--- src/rtl/pipe_ctrl.sv ---
// Central stall/flush/redirect controller for the five-stage RV32 pipeline.
// Merges hazard stall requests, sequences multi-cycle EXE ops and defers redirects across MEM stalls.
//
//   state   | meaning
//   IDLE    | no multi-cycle op in flight; redirects and op starts are accepted
//   MC_WAIT | multi-cycle op in flight; mc_cnt holds the remaining stall cycles
module pipe_ctrl #(
    parameter int MC_CNT_WIDTH = 6,
    parameter int PC_WIDTH     = 32
) (
    input  logic                    clk_i,
    input  logic                    rst_i,
    input  logic                    id_stallreq_i,
    input  logic                    exe_mc_start_i,
    input  logic [MC_CNT_WIDTH-1:0] exe_mc_cycles_i,
    input  logic                    mem_stallreq_i,
    input  logic                    exe_jump_i,
    input  logic [PC_WIDTH-1:0]     exe_jump_addr_i,
    output logic [4:0]              stall_o,
    output logic                    flush_o,
    output logic                    pc_redirect_o,
    output logic [PC_WIDTH-1:0]     new_pc_o,
    output logic                    mc_busy_o,
    output logic                    mc_done_o
);

    typedef enum logic {IDLE, MC_WAIT} state_t;

    localparam logic [4:0] STALL_ID  = 5'b00011;
    localparam logic [4:0] STALL_EXE = 5'b00111;
    localparam logic [4:0] STALL_MEM = 5'b01111;

    state_t                  state, state_nxt;
    logic [MC_CNT_WIDTH-1:0] mc_cnt, mc_cnt_nxt;
    logic                    jpend, jpend_nxt;
    logic [PC_WIDTH-1:0]     jpend_addr, jpend_addr_nxt;

    logic                    exe_stall;
    logic                    redirect;
    logic                    busy;
    logic                    done;
    logic [PC_WIDTH-1:0]     target;

    always_ff @(posedge clk_i or posedge rst_i) begin
        if (rst_i) begin
            state      <= IDLE;
            mc_cnt     <= '0;
            jpend      <= 1'b0;
            jpend_addr <= '0;
        end else begin
            state      <= state_nxt;
            mc_cnt     <= mc_cnt_nxt;
            jpend      <= jpend_nxt;
            jpend_addr <= jpend_addr_nxt;
        end
    end

    always_comb begin
        state_nxt      = state;
        mc_cnt_nxt     = mc_cnt;
        jpend_nxt      = jpend;
        jpend_addr_nxt = jpend_addr;
        exe_stall      = 1'b0;
        redirect       = 1'b0;
        busy           = 1'b0;
        done           = 1'b0;
        target         = '0;

        case (state)
            IDLE: begin
                // A latched redirect belongs to the instruction still in EXE, so a live jump is ignored
                if (jpend && !mem_stallreq_i) begin
                    redirect  = 1'b1;
                    target    = jpend_addr;
                    jpend_nxt = 1'b0;
                end else if (exe_jump_i && !mem_stallreq_i) begin
                    redirect = 1'b1;
                    target   = exe_jump_addr_i;
                end else if (exe_jump_i && mem_stallreq_i && !jpend) begin
                    jpend_nxt      = 1'b1;
                    jpend_addr_nxt = exe_jump_addr_i;
                end

                if (exe_mc_start_i && !exe_jump_i) begin
                    exe_stall = 1'b1;
                    if (exe_mc_cycles_i <= MC_CNT_WIDTH'(1)) begin
                        done = 1'b1;
                    end else begin
                        busy       = 1'b1;
                        mc_cnt_nxt = exe_mc_cycles_i - MC_CNT_WIDTH'(1);
                        state_nxt  = MC_WAIT;
                    end
                end
            end
            MC_WAIT: begin
                exe_stall  = 1'b1;
                busy       = 1'b1;
                mc_cnt_nxt = mc_cnt - MC_CNT_WIDTH'(1);
                if (mc_cnt <= MC_CNT_WIDTH'(1)) begin
                    done       = 1'b1;
                    mc_cnt_nxt = '0;
                    state_nxt  = IDLE;
                end
            end
            default: state_nxt = IDLE;
        endcase
    end

    // Outputs are forced quiet while reset is held, even if requests are still asserted
    always_comb begin
        stall_o       = '0;
        flush_o       = 1'b0;
        pc_redirect_o = 1'b0;
        new_pc_o      = '0;
        mc_busy_o     = 1'b0;
        mc_done_o     = 1'b0;
        if (!rst_i) begin
            if (id_stallreq_i && !redirect) stall_o = stall_o | STALL_ID;
            if (exe_stall)                  stall_o = stall_o | STALL_EXE;
            if (mem_stallreq_i)             stall_o = stall_o | STALL_MEM;
            flush_o       = redirect;
            pc_redirect_o = redirect;
            new_pc_o      = target;
            mc_busy_o     = busy;
            mc_done_o     = done;
        end
    end

endmodule

--- config.mk ---
export PLATFORM = asap7
export DESIGN_NAME = pipe_ctrl
export DESIGN_NICKNAME = d
export VERILOG_FILES = /design/src/rtl/pipe_ctrl.sv
export SDC_FILE = /design/constraint.sdc
export NUM_CORES = 1
export LEC_CHECK = 0
export ABC_AREA = 0
export BUFFER_PORTS_ARGS = -buffer_cell BUFx3_ASAP7_75t_R
export CORE_ASPECT_RATIO = 1.1
export CORE_MARGIN = 1.5
export CORE_UTILIZATION = 44
export CORNER = BC
export DETAILED_ROUTE_END_ITERATION = 16
export GPL_TIMING_DRIVEN = 0
export HOLD_SLACK_MARGIN = 3.0
export PLACE_DENSITY = 0.7
export SYNTH_ARGS = -nofsm -noshare
export SYNTH_HDL_FRONTEND = slang
export SYNTH_SLANG_ARGS = --single-unit
--- constraint.sdc ---
# times in ps, capacitances in fF
create_clock -name clk_i -period 298 [get_ports clk_i]
set_clock_uncertainty 5 [all_clocks]
set_input_delay 59.6 -clock clk_i [delete_from_list [all_inputs] [get_ports clk_i]]
set_output_delay 59.6 -clock clk_i [all_outputs]
set_load 2 [all_outputs]
==> results of run 1 <==
## flip-flops by register name, summed over array words and instances (netlist names)
register and count:
jpend_addr 32, mc_cnt 6, jpend 1, state 1
## final cells by class
type,instances,area (µm²)
tie cells,41,1.793
clock inverters,1,0.07290
clock buffers,7,0.7144
inverters,42,1.866
flip-flops and latches,40,15.16
multi-input cells,184,18.69
plain buffers,25,2.581
well taps,70,2.041
fillers,516,33.50
repair buffers,83,7.261
## kinds of logic after synthesis
group                  Yosys count
AND/OR/NAND/NOR                 94
AO/OA/AOI/OAI                   87
buffers and inverters           67
flip-flops                      40
XOR/XNOR                         3
other                            2
## worst min path at each step
stage	endpoint	start	cells after the start	slack, ps
final	jpend_addr[14]$_DFFE_PP0P_	exe_jump_addr_i[14]	2	25
after global routing	jpend_addr[24]$_DFFE_PP0P_	exe_jump_addr_i[24]	2	22
after CTS	jpend_addr[14]$_DFFE_PP0P_	exe_jump_addr_i[14]	2	25
after detailed placement	jpend$_DFFE_PP0P_	jpend$_DFFE_PP0P_	1	42
after global placement	jpend$_DFFE_PP0P_	jpend$_DFFE_PP0P_	1	42
after floorplan	jpend$_DFFE_PP0P_	jpend$_DFFE_PP0P_	1	39
## layer usage
metal / part of all wire [%] / GRT usage (%) / vias to the layer above / wire length (µm)
M5: 6.3 / 2.897 / 2 / 57
M3: 49 / 14.47 / 197 / 439
M7: 0 / 0 / - / 0
M6: 0 / 0 / 0 / 0
M4: 8.6 / 2.194 / 61 / 78
M2: 36 / 16.25 / 1689 / 329
M1: - / - / 1214 / -
## worst max-delay path, cell delays in order
cell and delay (ps):
BUFx3_ASAP7_75t_R 13, INVx3_ASAP7_75t_R 37, AND2x2_ASAP7_75t_R 32, BUFx2_ASAP7_75t_R 25
AND2x2_ASAP7_75t_R 18, BUFx3_ASAP7_75t_R 13
## cells in the mapped netlist (all sizes together) (2+ instances only)
cell type | n | area [µm²]
OR3 | 5 | 0.4811
AND4 | 2 | 0.2041
OR2 | 2 | 0.1750
AOI21 | 3 | 0.3499
OA21 | 32 | 3.266
NOR2 | 3 | 0.2624
XNOR2 | 2 | 0.3208
OAI21 | 2 | 0.2333
AO32 | 35 | 4.082
DFFASRHQN | 40 | 15.16
AND3 | 4 | 0.3499
AND2 | 37 | 3.237
NAND2 | 37 | 3.237
AO21 | 7 | 0.6124
AO22 | 2 | 0.2624
BUF | 25 | 2.581
INV | 42 | 1.837
OA211 | 2 | 0.2333
## power by group
part           switching [mW]  internal (mW)  leakage (nW)
registers              0.0792          0.354          4.89
logic                   0.279          0.339          23.5
clock network          0.0694         0.0548         0.571
total                   0.427          0.747          29.0
==> impl_metrics.json, run 1 <==
{
  "outcome": "complete, no violations",
  "cap_violations": 0,
  "grt_max_degree": 45,
  "site_row_count": 35,
  "drt-initial-drc-count": 93,
  "crit_path_max_fanout": 44,
  "gp_congestion": 0.5220,
  "ys_async_sr_fraction_pct": 100.0,
  "final_area_um2": 50.18,
  "synth.avg_cell_area_um2": 0.1309,
  "start_util_pct": 45.84,
  "post_drt_wl_per_cell_um": 1.834,
  "clk_pin_slew_ps": 29,
  "critPathCapture": "new_pc_o[15]",
  "timing.final.ws_setup_ps": 25.84,
  "final_core_utilization_pct": 59.97,
  "placed_standard_cell_area_um2": 49.38,
  "cts-root-buf": "BUFx2_ASAP7_75t_R",
  "cts_made_buffers": 5,
  "mostFrequentLayoutCell": "BUFx3_ASAP7_75t_R",
  "mostFrequentLayoutCells": "BUFx3_ASAP7_75t_R (86), INVx1_ASAP7_75t_R (41), DFFASRHQNx1_ASAP7_75t_R (40), TIEHIx1_ASAP7_75t_R (40)",
  "port_buffer_count": 83,
  "min_period_over_period_pct": 91.33,
  "floorplan.io_pins": 85,
  "synth_fa_ha_area_share_pct": 0,
  "clock_sinks": 40,
  "synth_simple_gate_area_share_pct": 22.04,
  "placed_cells": 485,
  "worst_slew_margin_rel_pct": 68.55,
  "area_growth_syn_to_layout_pct": 30.82,
  "post_cts_resized": 0,
  "leakagePower_nw": 28.98,
  "prevailing_post_synth_register_cell": "DFFASRHQNx1_ASAP7_75t_R",
  "hold_path_class": "in -> reg",
  "number_of_global_route_vias_before_repair": 2961,
  "clock_latency_of_the_later_clocked_register_in_the_worst_skew_pair_ps": 39,
  "crit_start": "rst_i",
  "routed_wirelength_um": 904,
  "synth_cell_types": 33,
  "netlist_area_um2": 38.36,
  "layout.cells.non_filler": 493,
  "reg2reg_from": "jpend$_DFFE_PP0P_",
  "route.vias.total": 3163,
  "synth_comb_area_leader": "compound AO/OA/AOI/OAI gates",
  "worst_ep_arrival_time_ps": 208,
  "detailedPlacementHpwl_um": 681.8,
  "drt_first_pass_iters": 4,
  "tightest_slew_ps": 100.7,
  "h_tree_depth": 2,
  "die_width_um": 11.90,
  "route.detailed.drc": 0,
  "drt.antenna.violating_nets": 0,
  "first_pass_grt_wire_length_um": 1450,
  "holdBufCountCts": 0,
  "cts_tree": "done",
  "clock_path_buffers": 2,
  "setup.worst_path.class": "in -> out",
  "final_nets": 466,
  "timing.final.hold_violations": 0,
  "setup-tns-final_ps": 0,
  "vdd.ir_drop.worst_v": 0.005469,
  "fin_crit_ps": 272.2,
  "total_power_mw": 1.175,
  "required_ps": 233,
  "track_usage_pct": 7.319,
  "synth-seq-cells": 40,
  "synth_compound_area_share_pct": 25.43,
  "grt_setup_unrepaired": "no",
  "final_max_slew_viol_count": 0,
  "proportion_of_layout_cells_with_a_drive_suffix_above_1_pct": 46.57,
  "antenna_cells_inserted": 0,
  "design.die.area_um2": 152.3,
  "worst_setup_path_start_kind": "primary input",
  "reg2regPathDepth": 6,
  "timing.reg2reg.setup_slack_ps": 110,
  "fp.coreArea_um2": 83.69,
  "number_of_instances_in_the_synthesized_netlist": 293,
  "yosysWarnings": 1,
  "cp-end-kind": "primary output",
  "timing.final.setup_violations": 0,
  "vias_per_cell": 6.416,
  "hold_ws_ps": 24.98,
  "overflow": 0,
  "worstReg2RegEnd": "jpend_addr[29]$_DFFE_PP0P_",
  "pre_cts_slack_ps": 5.294,
  "power-per-cell-area_nw_per_um2": 23410,
  "die_height_um": 12.79,
  "max_freq_ghz": 3.674,
  "cts_post_setup_buffers_inserted": 0,
  "yosys.area_share.xor_xnor_pct": 1.254,
  "seq_area_frac_synth_pct": 39.53
}
Power figures use the tool's default switching activity.
==> run 2, diff against run 1 <==
--- a/config.mk
+++ b/config.mk
@@ -14,7 +14,7 @@
 export DETAILED_ROUTE_END_ITERATION = 16
 export GPL_TIMING_DRIVEN = 0
 export HOLD_SLACK_MARGIN = 3.0
-export PLACE_DENSITY = 0.7
+export PLACE_DENSITY = 0.73
 export SYNTH_ARGS = -nofsm -noshare
 export SYNTH_HDL_FRONTEND = slang
 export SYNTH_SLANG_ARGS = --single-unit
==> constraint.sdc (replaced) <==
# times in ps, capacitances in fF
create_clock -name clk_i -period 230 [get_ports clk_i]
set_clock_uncertainty 5 [all_clocks]
set_input_delay 46 -clock clk_i [delete_from_list [all_inputs] [get_ports clk_i]]
set_output_delay 46 -clock clk_i [all_outputs]
set_load 2 [all_outputs]
==> impl_metrics.json, run 2 (synthesis gave the netlist of run 1 again) <==
{
  "port_buffer_count": 83,
  "hold_path_class": "in -> reg",
  "cp-end-kind": "primary output",
  "clock_sinks": 40,
  "failing_checks": "setup timing",
  "min_period_over_period_pct": 105.1,
  "antenna_cells_inserted": 0,
  "mostFrequentLayoutCell": "BUFx3_ASAP7_75t_R",
  "cts_made_buffers": 5,
  "route.vias.total": 3179,
  "holdBufCountCts": 0,
  "clock_latency_of_the_later_clocked_register_in_the_worst_skew_pair_ps": 39,
  "design.die.area_um2": 152.3,
  "path_cells": "AND3x4 -> BUFx6f -> AO32x1 -> AND2x2 -> BUFx3",
  "reg2reg_from": "jpend$_DFFE_PP0P_",
  "pre_cts_slack_ps": -34.82,
  "fp.coreArea_um2": 83.69,
  "drt.antenna.violating_nets": 0,
  "die_width_um": 11.90,
  "final_nets": 477,
  "cts_tree": "done",
  "vias_per_cell": 6.308,
  "setup.worst_path.class": "reg -> out",
  "final_area_um2": 52.17,
  "tightest_slew_ps": 82.11,
  "min-delay-start": "exe_jump_addr_i[10]",
  "first_pass_grt_wire_length_um": 1417,
  "outcome": "finished, violations left",
  "crit_start": "jpend$_DFFE_PP0P_",
  "site_row_count": 35,
  "number_of_flip_flops_in_the_largest_register": 32,
  "largest_registers": "jpend_addr x32, mc_cnt x6",
  "critical-path-slowest-cell": "DFFASRHQNx1_ASAP7_75t_R",
  "placed_standard_cell_area_um2": 49.38,
  "worst_setup_path_start_kind": "flop",
  "h_tree_depth": 2,
  "max_freq_ghz": 4.137,
  "drt-initial-drc-count": 81,
  "fin_crit_ps": 241.7,
  "overflow": 0,
  "final_max_slew_viol_count": 0,
  "grt_max_degree": 45,
  "grt_setup_unrepaired": "yes",
  "clk_pin_slew_ps": 31,
  "crit_path_max_fanout": 10,
  "timing.final.setup_violations": 31,
  "largest_register": "jpend_addr",
  "mostFrequentLayoutCells": "BUFx3_ASAP7_75t_R (94), INVx1_ASAP7_75t_R (40), DFFASRHQNx1_ASAP7_75t_R (40), TIEHIx1_ASAP7_75t_R (40), NAND2x1_ASAP7_75t_R (37)",
  "start_util_pct": 45.84,
  "number_of_global_route_vias_before_repair": 3025,
  "detailedPlacementHpwl_um": 667,
  "timing.final.ws_setup_ps": -11.71,
  "setup-tns-final_ps": -307.9,
  "post_drt_wl_per_cell_um": 1.798,
  "critical_path.top_delay_family": "flip-flops",
  "leakagePower_nw": 30.86,
  "proportion_of_layout_cells_with_a_drive_suffix_above_1_pct": 48.85,
  "drt_first_pass_iters": 4,
  "vdd.ir_drop.worst_v": 0.006589,
  "die_height_um": 12.79,
  "power-per-cell-area_nw_per_um2": 31030,
  "cap_violations": 0,
  "route.detailed.drc": 0,
  "worst_slew_margin_rel_pct": 74.34,
  "cts-root-buf": "BUFx2_ASAP7_75t_R",
  "worst-path-buf-inv": 2,
  "crit_path_max_incr_delay_ps": 55,
  "clock_path_buffers": 2,
  "track_usage_pct": 7.119,
  "routed_wirelength_um": 906,
  "worst_ep_arrival_time_ps": 191,
  "required_ps": 179,
  "floorplan.io_pins": 85,
  "area_growth_syn_to_layout_pct": 35.99,
  "timing.final.hold_violations": 0,
  "gp_congestion": 0.5192
}
run 2: metrics by stage:
stage / power [mW] / util (%) / cells / hold WS [ps]
after CTS: 1.603 / 62.04 / 502 / 10.87
final: 1.619 / 62.33 / 504 / 10.38
after global routing: 1.675 / 62.33 / 504 / 8.157
after global placement: 1.357 / 59.01 / 485 / 41.29
after floorplan: 1.211 / - / 332 / 38.72
after detailed placement: 1.365 / 59.01 / 485 / 41.71
run 2: what timing repair did:
action	in CTS	in global routing
gates resized for setup	28	2
setup endpoints to repair	38	34
setup buffers	9	1
gates cloned	1	2
pin swaps	3	2
run 2: worst paths after layout:
check                                                   to  slack (ps)  cells past startpoint
worst max-delay path                          new_pc_o[23]         -12                      5
min in group asynchronous            mc_cnt[4]$_DFFE_PP0P_          10                      2
max in group asynchronous        jpend_addr[9]$_DFFE_PP0P_         183                      2
worst max register to register   jpend_addr[9]$_DFFE_PP0P_          35                      7
worst min-delay path            jpend_addr[10]$_DFFE_PP0P_          10                      2
worst min register to register  jpend_addr[26]$_DFFE_PP0P_          44                      2
run 2: worst register-to-register path: cells and delay by family, from the launching register on:
kind | cells | stage delay (ps)
AO/OA/AOI/OAI | 1 | 17
buffers and inverters | 4 | 77
AND/OR/NAND/NOR | 2 | 31
flip-flops | 1 | 54
run 2: final cells by class:
cell class                      instances  area (µm²)
Buffer                                 23       2.843
Multi-Input combinational cell        184       19.10
Timing Repair Buffer                   96       8.544
Tie cell                               41       1.793
Fill cell                             519       31.52
Inverter                               42       1.895
Clock inverter                          1     0.07290
Tap cell                               70       2.041
Clock buffer                            7      0.7144
Sequential cell                        40       15.16
run 2: power breakdown:
group,switching (mW),leakage [nW],internal (mW)
logic,0.392,25.4,0.512
registers,0.0954,4.89,0.458
clock network,0.0898,0.571,0.0710
total,0.578,30.9,1.04
run 2: metal layers:
layer | vias to the layer above | wire length [µm] | track usage (%) | part of all wire [%]
M4 | 57 | 84 | 2.596 | 9.3
M7 | - | 0 | 0 | 0
M2 | 1706 | 331 | 14.99 | 37
M1 | 1236 | - | - | -
M3 | 178 | 430 | 14.02 | 47
M6 | 0 | 0 | 0 | 0
M5 | 2 | 60 | 3.353 | 6.6
==> run 3, diff against run 2 <==
--- a/config.mk
+++ b/config.mk
@@ -11,6 +11,7 @@
 export CORE_MARGIN = 1.5
 export CORE_UTILIZATION = 44
 export CORNER = BC
+export CTS_BUF_LIST = BUFx16f_ASAP7_75t_R
 export DETAILED_ROUTE_END_ITERATION = 16
 export GPL_TIMING_DRIVEN = 0
 export HOLD_SLACK_MARGIN = 3.0
==> impl_metrics.json, run 3 (synthesis gave the netlist of run 1 again) <==
{
  "outcome": "finished, violations left",
  "failing_checks": "setup timing",
  "worst_slew_margin_rel_pct": 81.92,
  "layout.area.seq_um2": 15.16,
  "site_row_count": 35,
  "max_freq_ghz": 4.309,
  "crit_path_max_fanout": 10,
  "number_of_flip_flops_in_the_largest_register": 32,
  "required_ps": 179,
  "clock_sinks": 40,
  "net-switching-power_uw": 579.7,
  "final_max_slew_viol_count": 0,
  "proportion_of_layout_cells_with_a_drive_suffix_above_1_pct": 47.53,
  "die_height_um": 12.79,
  "wl_m3_um": 428,
  "route.vias.total": 3180,
  "mostFrequentLayoutCell": "BUFx3_ASAP7_75t_R",
  "cts_made_buffers": 5,
  "timing.reg2reg.setup_slack_ps": 51,
  "largest_registers": "jpend_addr x32, mc_cnt x6",
  "die_width_um": 11.90,
  "hold_path_class": "in -> async",
  "fp.coreArea_um2": 83.69,
  "path_cells": "AND3x4 -> BUFx6f -> AO32x1 -> AND2x2 -> BUFx3",
  "setup-tns-final_ps": -25.38,
  "drt_first_pass_iters": 4,
  "grt_setup_unrepaired": "yes",
  "routed_wirelength_um": 892,
  "h_tree_depth": 2,
  "gp_congestion": 0.5192,
  "cp-end-kind": "primary output",
  "timing.final.ws_setup_ps": -2.060,
  "vdd.ir_drop.worst_v": 0.01083,
  "route.m4.wl_um": 79,
  "cts_tree": "done",
  "power-per-cell-area_nw_per_um2": 32800,
  "number_of_global_route_vias_before_repair": 2973,
  "grt_max_degree": 45,
  "multi_input_area_um2": 18.87,
  "overflow": 0,
  "floorplan.io_pins": 85,
  "drt-initial-drc-count": 93,
  "reg2reg_from": "state$_DFF_PP0_",
  "fill_cell_total_of_the_finished_layout": 511,
  "post_drt_wl_per_cell_um": 1.802,
  "mostFrequentLayoutCells": "BUFx3_ASAP7_75t_R (89), DFFASRHQNx1_ASAP7_75t_R (40), TIEHIx1_ASAP7_75t_R (40)",
  "wl_m2_um": 324,
  "hold_ws_ps": 19.99,
  "timing.final.hold_violations": 0,
  "design.die.area_um2": 152.3,
  "internal_power_mw": 1.123,
  "power.switching_fraction_pct": 34.04,
  "comb_power_share_pct": 48.7,
  "setup.worst_path.class": "reg -> out",
  "fin_crit_ps": 232.1,
  "largest_register": "jpend_addr",
  "vias_per_cell": 6.424,
  "antenna_cells_inserted": 0,
  "drt.antenna.violating_nets": 0,
  "cap_violations": 0,
  "leakagePower_nw": 31.03,
  "route.detailed.drc": 0,
  "track_usage_pct": 7.008,
  "worst_ep_arrival_time_ps": 181,
  "crit_path_max_incr_delay_ps": 50,
  "timing.final.setup_violations": 26,
  "clock_path_buffers": 2,
  "first_pass_grt_wire_length_um": 1393,
  "detailedPlacementHpwl_um": 667,
  "cts-root-buf": "BUFx16f_ASAP7_75t_R",
  "clk_pin_slew_ps": 9,
  "fraction_of_power_consumed_by_the_clock_network_pct": 18.5,
  "area_growth_syn_to_layout_pct": 35.35,
  "worst_setup_path_start_kind": "flop",
  "tightest_slew_ps": 57.86,
  "critical-path-slowest-cell": "DFFASRHQNx1_ASAP7_75t_R",
  "clock_latency_of_the_later_clocked_register_in_the_worst_skew_pair_ps": 32,
  "sequentialPowerShare_pct": 32.8,
  "final_nets": 468,
  "reg2regPathDepth": 7,
  "start_util_pct": 45.84,
  "min_period_over_period_pct": 100.9,
  "worstReg2RegEnd": "jpend_addr[16]$_DFFE_PP0P_",
  "port_buffer_count": 83
}
[run 3: changes by cell type in the layout (fill, tap and decap cells not counted), sizes merged]
cell / before / now
BUF: 126 / 115
INV: 43 / 45
[run 3: area by class of cell]
type	count	share of cell area (%)
repair buffers	85	14.43
tie cells	41	3.454
inverters	42	3.735
clock buffers	5	3.089
clock inverters	3	0.3651
multi-input cells	184	36.34
flip-flops and latches	40	29.21
plain buffers	25	5.448
well taps	70	3.931
[run 3: worst max-delay path: cells and delay by family (launching register included)]
kind,cells,cell delay (ps)
AOI/OAI and AO/OA,1,22
DFF,1,50
buffers and inverters,2,29
and+or+nand+nor,2,45
[run 3: routing by layer]
metal,vias up,part of all wire [%],track usage [%]
M1,1218,-,-
M2,1722,36,14.83
M3,181,48,13.74
M4,57,8.9,2.515
M5,2,6.7,3.353
M6,0,0,0
M7,-,0,0
[run 3: what timing repair did]
action,CTS,global route
setup buffers,2,0
hold buffers,0,0
resized for setup,10,11
setup endpoints to repair,37,32
pin swaps,0,2
[run 3: power groups by stage]
stage	logic (mW)	registers, mW	clock network (mW)
after floorplan	0.654	0.558	0
after global placement	0.791	0.567	0
after detailed placement	0.797	0.569	0
after CTS	0.820	0.560	0.317
after global routing	0.868	0.567	0.325
final	0.829	0.559	0.315
[run 3: stage by stage]
step / utilization (%) / setup WS (ps) / area (µm²) / std cells / total power [mW]
finish: 62.04 / -2.060 / 51.92 / 495 / 1.703
global route: 62.04 / -6.257 / 51.92 / 495 / 1.760
CTS: 61.64 / 0.3516 / 51.58 / 495 / 1.696
detailed placement: 59.01 / -34.82 / 49.38 / 485 / 1.365
global placement: 59.01 / -34.72 / 49.38 / 485 / 1.357
floorplan: - / 9.727 / 40.08 / 332 / 1.211
[run 3: how the worst max path moves through the flow]
stage                            startpoint             to  slack, ps
after floorplan                       rst_i  pc_redirect_o         10
after global placement                rst_i   new_pc_o[16]        -35
after detailed placement              rst_i   new_pc_o[16]        -35
after CTS                 jpend$_DFFE_PP0P_   new_pc_o[13]        0.4
after global routing      jpend$_DFFE_PP0P_   new_pc_o[13]         -6
final                     jpend$_DFFE_PP0P_   new_pc_o[18]         -2
